File: src/rtl/load_store_unit_pkg.sv
// Shared definitions for the load/store unit.
// Contents:
//   OPCODE_WIDTH / FUNCT3_WIDTH  field widths of the instruction opcode and funct3
//   OPCODE_LOAD / OPCODE_STORE   RV32I major opcodes for loads and stores
//   FUNCT3_*                     width/sign selectors for each access type
//   lsu_state_e                  FSM state encoding (IDLE, ACCESS, RESP)
//   isLegal()                    true when an opcode/funct3 pair is a supported access
package load_store_unit_pkg;

  localparam int OPCODE_WIDTH = 7;
  localparam int FUNCT3_WIDTH = 3;

  localparam logic [OPCODE_WIDTH-1:0] OPCODE_LOAD  = 7'b0000011;
  localparam logic [OPCODE_WIDTH-1:0] OPCODE_STORE = 7'b0100011;

  localparam logic [FUNCT3_WIDTH-1:0] FUNCT3_LB  = 3'b000;
  localparam logic [FUNCT3_WIDTH-1:0] FUNCT3_LH  = 3'b001;
  localparam logic [FUNCT3_WIDTH-1:0] FUNCT3_LW  = 3'b010;
  localparam logic [FUNCT3_WIDTH-1:0] FUNCT3_LBU = 3'b100;
  localparam logic [FUNCT3_WIDTH-1:0] FUNCT3_LHU = 3'b101;
  localparam logic [FUNCT3_WIDTH-1:0] FUNCT3_SB  = 3'b000;
  localparam logic [FUNCT3_WIDTH-1:0] FUNCT3_SH  = 3'b001;
  localparam logic [FUNCT3_WIDTH-1:0] FUNCT3_SW  = 3'b010;

  typedef enum logic [1:0] {
    ST_IDLE   = 2'd0,
    ST_ACCESS = 2'd1,
    ST_RESP   = 2'd2
  } lsu_state_e;

  // Stores have no unsigned variants, so only loads accept funct3 = 100/101.
  function automatic logic isLegal(input logic [OPCODE_WIDTH-1:0] opcode,
                                   input logic [FUNCT3_WIDTH-1:0] funct3);
    case (opcode)
      OPCODE_LOAD:  isLegal = funct3 inside {FUNCT3_LB, FUNCT3_LH, FUNCT3_LW,
                                             FUNCT3_LBU, FUNCT3_LHU};
      OPCODE_STORE: isLegal = funct3 inside {FUNCT3_SB, FUNCT3_SH, FUNCT3_SW};
      default:      isLegal = 1'b0;
    endcase
  endfunction

endpackage

File: src/rtl/lsu_lane_align.sv
// Combinational lane steering for the load/store unit.
// Ports:
//   i_size        access size, funct3[1:0] (00 byte, 01 half, 10 word)
//   i_off         byte offset inside the word, addr[1:0]
//   i_wdata       right-justified store data
//   i_rdata       raw little-endian load word from memory
//   o_be          byte enables for a store of this size/offset
//   o_wdata       store data replicated across every lane
//   o_rdata       load data with the addressed field moved to the top, rest zero
//   o_misaligned  size/offset combination cannot be done in one access
// Sign extension is left to the downstream decoder, so funct3[2] is not needed.
module lsu_lane_align (
  input  logic [1:0]  i_size,
  input  logic [1:0]  i_off,
  input  logic [31:0] i_wdata,
  input  logic [31:0] i_rdata,
  output logic [3:0]  o_be,
  output logic [31:0] o_wdata,
  output logic [31:0] o_rdata,
  output logic        o_misaligned
);

  // Replicating store data means whichever lanes o_be selects already hold
  // the right bytes, so no barrel shifter is needed on the write side.
  // Load data keeps only the addressed byte/halfword, parked at the top.
  always_comb begin
    o_be         = 4'b0000;
    o_wdata      = 32'h0;
    o_rdata      = 32'h0;
    o_misaligned = 1'b0;
    case (i_size)
      2'b00: begin
        o_be    = 4'b0001 << i_off;
        o_wdata = {4{i_wdata[7:0]}};
        case (i_off)
          2'd0:    o_rdata = {i_rdata[7:0],   24'h0};
          2'd1:    o_rdata = {i_rdata[15:8],  24'h0};
          2'd2:    o_rdata = {i_rdata[23:16], 24'h0};
          default: o_rdata = {i_rdata[31:24], 24'h0};
        endcase
      end
      2'b01: begin
        o_be         = 4'b0011 << i_off;
        o_wdata      = {2{i_wdata[15:0]}};
        o_misaligned = i_off[0];
        o_rdata      = i_off[1] ? {i_rdata[31:16], 16'h0} : {i_rdata[15:0], 16'h0};
      end
      2'b10: begin
        o_be         = 4'b1111;
        o_wdata      = i_wdata;
        o_misaligned = |i_off;
        o_rdata      = i_rdata;
      end
      default: begin
        o_misaligned = 1'b1;
      end
    endcase
  end

endmodule

File: src/rtl/load_store_unit.sv
// Load/store front end between execute and data memory.
// Ports:
//   clk, rst_n                     clock and synchronous active-low reset
//   req_valid/req_ready            one request at a time from execute
//   req_opcode/funct3/addr/wdata   request fields, latched on accept
//   mem_req/we/be/addr/wdata       word-wide req/ack bus, held until mem_ack
//   mem_ack/mem_rdata              completion and load word from memory
//   resp_valid/resp_ready          response handshake to the data-memory decoder
//   resp_data/opcode/funct3/err    lane-aligned load data, echoed fields, error
// Errors (illegal op, misaligned, timeout) return resp_err=1 with zero data.
module load_store_unit
  import load_store_unit_pkg::*;
#(
  parameter int N       = 32,
  parameter int ADDR_W  = 32,
  parameter int TIMEOUT = 255
) (
  input  logic                    clk,
  input  logic                    rst_n,
  input  logic                    req_valid,
  output logic                    req_ready,
  input  logic [OPCODE_WIDTH-1:0] req_opcode,
  input  logic [FUNCT3_WIDTH-1:0] req_funct3,
  input  logic [ADDR_W-1:0]       req_addr,
  input  logic [N-1:0]            req_wdata,
  output logic                    mem_req,
  output logic                    mem_we,
  output logic [3:0]              mem_be,
  output logic [ADDR_W-1:0]       mem_addr,
  output logic [N-1:0]            mem_wdata,
  input  logic                    mem_ack,
  input  logic [N-1:0]            mem_rdata,
  output logic                    resp_valid,
  input  logic                    resp_ready,
  output logic [N-1:0]            resp_data,
  output logic [OPCODE_WIDTH-1:0] resp_opcode,
  output logic [FUNCT3_WIDTH-1:0] resp_funct3,
  output logic                    resp_err
);

  localparam int              CNT_W    = $clog2(TIMEOUT + 1);
  localparam logic [CNT_W-1:0] CNT_LAST = CNT_W'(TIMEOUT - 1);

  lsu_state_e              r_state;
  lsu_state_e              w_nextState;
  logic [OPCODE_WIDTH-1:0] r_opcode;
  logic [FUNCT3_WIDTH-1:0] r_funct3;
  logic [ADDR_W-1:0]       r_addr;
  logic                    r_memWe;
  logic [3:0]              r_memBe;
  logic [N-1:0]            r_memWdata;
  logic [N-1:0]            r_respData;
  logic                    r_respErr;
  logic [CNT_W-1:0]        r_count;

  logic                    w_isStore;
  logic                    w_good;
  logic [1:0]              w_alSize;
  logic [1:0]              w_alOff;
  logic [3:0]              w_alBe;
  logic [31:0]             w_alWdata;
  logic [31:0]             w_alRdata;
  logic                    w_misaligned;

  // In IDLE the aligner looks at the incoming request to build the store
  // lanes and misalignment flag; afterwards it looks at the latched request
  // so the load word returned on ack is steered by the original offset.
  assign w_alSize = (r_state == ST_IDLE) ? req_funct3[1:0] : r_funct3[1:0];
  assign w_alOff  = (r_state == ST_IDLE) ? req_addr[1:0]   : r_addr[1:0];

  lsu_lane_align u_align (
    .i_size       (w_alSize),
    .i_off        (w_alOff),
    .i_wdata      (req_wdata),
    .i_rdata      (mem_rdata),
    .o_be         (w_alBe),
    .o_wdata      (w_alWdata),
    .o_rdata      (w_alRdata),
    .o_misaligned (w_misaligned)
  );

  assign w_isStore = (req_opcode == OPCODE_STORE);
  assign w_good    = isLegal(req_opcode, req_funct3) && !w_misaligned;

  // State register.
  always_ff @(posedge clk) begin
    if (!rst_n) begin
      r_state <= ST_IDLE;
    end else begin
      r_state <= w_nextState;
    end
  end

  // Next-state logic. Bad requests skip the bus entirely; in ACCESS an ack
  // takes priority over the timeout so an ack in the last cycle still counts.
  always_comb begin
    w_nextState = r_state;
    case (r_state)
      ST_IDLE: begin
        if (req_valid) begin
          w_nextState = w_good ? ST_ACCESS : ST_RESP;
        end
      end
      ST_ACCESS: begin
        if (mem_ack || (r_count == CNT_LAST)) begin
          w_nextState = ST_RESP;
        end
      end
      ST_RESP: begin
        if (resp_ready) begin
          w_nextState = ST_IDLE;
        end
      end
      default: w_nextState = ST_IDLE;
    endcase
  end

  // Request latch, bus fields, timeout counter and response registers.
  // Everything the outside world sees is held here so that nothing on the
  // response side depends combinationally on mem_ack.
  always_ff @(posedge clk) begin
    if (!rst_n) begin
      r_opcode   <= '0;
      r_funct3   <= '0;
      r_addr     <= '0;
      r_memWe    <= 1'b0;
      r_memBe    <= 4'b0000;
      r_memWdata <= '0;
      r_respData <= '0;
      r_respErr  <= 1'b0;
      r_count    <= '0;
    end else begin
      case (r_state)
        ST_IDLE: begin
          if (req_valid) begin
            r_opcode   <= req_opcode;
            r_funct3   <= req_funct3;
            r_addr     <= req_addr;
            r_memWe    <= w_isStore && w_good;
            r_memBe    <= (w_isStore && w_good) ? w_alBe : 4'b0000;
            r_memWdata <= (w_isStore && w_good) ? w_alWdata : '0;
            r_respData <= '0;
            r_respErr  <= !w_good;
            r_count    <= '0;
          end
        end
        ST_ACCESS: begin
          if (mem_ack) begin
            r_respData <= r_memWe ? '0 : w_alRdata;
            r_respErr  <= 1'b0;
          end else if (r_count == CNT_LAST) begin
            r_respErr  <= 1'b1;
          end else begin
            r_count    <= r_count + 1'b1;
          end
        end
        default: begin
        end
      endcase
    end
  end

  assign req_ready   = (r_state == ST_IDLE);
  assign mem_req     = (r_state == ST_ACCESS);
  assign resp_valid  = (r_state == ST_RESP);
  assign mem_we      = r_memWe;
  assign mem_be      = r_memBe;
  assign mem_addr    = {r_addr[ADDR_W-1:2], 2'b00};
  assign mem_wdata   = r_memWdata;
  assign resp_data   = r_respData;
  assign resp_opcode = r_opcode;
  assign resp_funct3 = r_funct3;
  assign resp_err    = r_respErr;

endmodule

File: config.mk
export PLATFORM = ihp-sg13g2
export DESIGN_NAME = load_store_unit
export DESIGN_NICKNAME = d
export VERILOG_FILES = /design/src/rtl/load_store_unit_pkg.sv /design/src/rtl/lsu_lane_align.sv /design/src/rtl/load_store_unit.sv
export SDC_FILE = /design/constraint.sdc
export NUM_CORES = 1
export LEC_CHECK = 0
export CORE_AREA = 18 18 169 142
export CTS_BUF_LIST = sg13g2_buf_8 sg13g2_buf_16
export DETAILED_ROUTE_END_ITERATION = 7
export DIE_AREA = 0 0 187 160
export DONT_BUFFER_PORTS = 1
export GPL_TIMING_DRIVEN = 1
export PLACE_DENSITY = 0.81
export SETUP_SLACK_MARGIN = 0.05
export SLEW_MARGIN = 30
export SYNTH_ARGS = -nofsm -noshare
export SYNTH_HDL_FRONTEND = slang
export SYNTH_SLANG_ARGS = --single-unit
File: constraint.sdc
create_clock -name clk -period 1.78 [get_ports clk]
set_input_delay 0.445 -clock clk [delete_from_list [all_inputs] [get_ports clk]]
set_output_delay 0.445 -clock clk [all_outputs]
set_load 0.01 [all_outputs]
==> summary.txt <==
Status
  – Failing checks: fanout limit
  – Status: finished, violations left

Drt
  – Initial drt markers: 328
  – Via/cell ratio: 6.20
  – Avg WL per Cell: 31.8 um
  – Vias: 4662
  – WL final: 23900 um
  – Drt pass-1 iters: 6
  – Post-route ant nets: 0
  – Drc violations: 0

Die
  – Tap Cells: 0
  – Die span in y: 160 um
  – IO Count: 226
  – # rows: 32
  – Core area: 18200 um^2
  – Die ar.: 29900 um^2
  – Die X: 187 um
  – Initial Util: 60.9%

Global routing
  – Initial antenna violation count: 0
  – Overall global routing resource usage: 10.5%
  – First-pass GRT wire length: 35400 um
  – Vias in the first global route: 4701
  – Total gr overflow: 0
  – Largest net degree at the start of global routing: 78

Setup path
  – CP Class: reg2reg
  – Crit path top cell by count: buf_1
  – WP data required: 2010 ps
  – Startpoint Class: register
  – Worst path max stage delay: 220 ps
  – Crit path max fanout: 8
  – Worst Path Arrival: 1820 ps
  – CP cell instances: or2_2 > inv_8 > buf_1 > mux2_1 > buf_1 > nor2_2 > buf_1 > a22oi_1 > o21ai_1
  – Crit path capture type: register
  – Slowest CP cell: or2_2

Synthesis
  – Syn Area/Cell: 18.1 um^2
  – Top_reg_cell synth: dfrbpq_1
  – Post-Syn Area: 11100 um^2
  – Gate Count Post-Synth: 614
  – Yosys warns: 1
  – Post-synthesis sequential area ratio: 53.9%
  – Synth Register Bits: 122
  – Yosys cell types: 34

Power and ir drop
  – Pwr Total: 7.98 mW
  – Worst vdd rail ir drop: 6.18 mV
  – LEAKAGE: 413 nW
  – Pwr dens: 611 nW/um^2

Job
  – Max-capacitance violation count: 0

Clocking
  – Worst-Skew Late Latency: 370 ps
  – Clock slew at reported path FFs: 20 ps
  – Htree depth: 5
  – CTS sink cnt: 122
  – Hold_buf cts: 0
  – CTS tree: built
  – Setup bufs post-CTS: 0
  – Clock Path Buffers: 3
  – Total CTS buffers: 49
  – Post-CTS Resized: 0
  – Clk root buf: buf_8

Timing
  – Fin. max-slew vios: 0
  – RSZ-0062 raised after global routing: false
  – Clock Skew: 13.4 ps
  – Final period util: 89.3%
  – Setup TNS: 0 ps
  – Setup ws final: 190 ps
  – Fmax: 629 MHz
  – Final hold slack: 186 ps
  – Slew headroom: 80.2%
  – Max-fanout violation count: 1
  – Slew @ Worst Pin: 496 ps
  – Fin crit period: 1590 ps
  – Final setup fails: 0
  – Fin. Hold Viols: 0

Final layout
  – Area delta synth->final: 17.8%
  – Commonest cells after routing, fill and taps aside: dfrbpq_1 (122), tiehi (122), o21ai_1 (64)
  – Share of layout cells above drive strength 1: 8.51%
  – Final non-filler cell total: 752
  – Fin nets: 859
  – N_diodes: 0

Placement
  – PortBufs: 0
  – DP Cell Count: 697
  – DP Worst Slack: 99.9 ps
  – Hpwl dp: 18700 um
  – Gp weighted congestion: 0.576

Min path
  – Min-Delay Path Class: in2reg
## report_power, final
| part | switching, mW | internal [mW] |
|---|---|---|
| registers | 0.0472 | 3.79 |
| clock network | 1.05 | 2.67 |
| logic | 0.222 | 0.197 |
| total | 1.32 | 6.66 |
## synthesized netlist by cell type (6+ instances only)
library cell	n	share of area [%]
a21o_1	6	0.69
a22oi_1	58	5.7
buf_1	63	4.1
dfrbpq_1	122	54
nor2b_1	41	3.4
nor2_1	16	1.0
a221oi_1	8	1.0
nand2_1	56	3.7
nand2b_1	7	0.57
mux2_1	55	9.0
inv_1	15	0.74
and2_1	48	3.9
o21ai_1	64	5.2
## critical path, delay by kind of cell, from the launching register on
family / cells / cell delay [ps]
muxes: 1 / 210
AOI/OAI and AO/OA: 2 / 230
buffers and inverters: 4 / 530
DFF: 1 / 190
and+or+nand+nor: 2 / 300
## stage by stage
stage	instance area, um^2	utilization [%]
floorplan	12000	-
CTS	13100	71.7
finish	13100	71.7
detailed placement	11500	63.2
global placement	11500	63.2
global route	13100	71.7
## flip-flops by register name (all words and copies together), names as in the netlist
| register | cells |
|---|---|
| resp_opcode | 7 |
| r_addr | 32 |
| r_state | 2 |
| r_count | 8 |
| resp_err | 1 |
| mem_wdata | 32 |
| mem_we | 1 |
| resp_funct3 | 3 |
| mem_be | 4 |
| resp_data | 32 |
## per-layer routing
| layer | vias up | wire length [um] | global-route usage (%) |
|---|---|---|---|
| Metal5 | - | 0 | 0 |
| Metal1 | 2338 | - | - |
| Metal3 | 152 | 10800 | 16.9 |
| Metal2 | 2172 | 12400 | 26.1 |
| Metal4 | 0 | 789 | 0 |
## final cells by class
cell class,instances,area [um^2]
clock buffer,49,1500
clock inverter,6,32.7
tie,124,900
multi-input combinational,395,4210
inverter,16,99.8
fill,807,5160
timing repair buffer,40,348
sequential,122,5980
## path summary, 6_finish.rpt
kind | startpoint | to | slack [ps] | depth (start not counted)
hold / removal | rst_n | resp_data[9] | 190 | 1
hold reg to reg | mem_wdata[9] | mem_wdata[9] | 320 | 2
setup / recovery | r_state[0] | resp_data[25] | 190 | 9
setup reg to reg | r_state[0] | resp_data[25] | 190 | 9
## kinds of logic after synthesis
kind of cell	count (synthesis)	share of synthesized area [%]
AOI/OAI and AO/OA	141	13.1
xor gates and xnor gates	6	0.785
buffers and inverters	95	8.11
DFF	122	53.9
muxes	56	9.18
other	2	0.131
and+or+nand+nor	192	14.8
(Power assumes the default switching activity.)
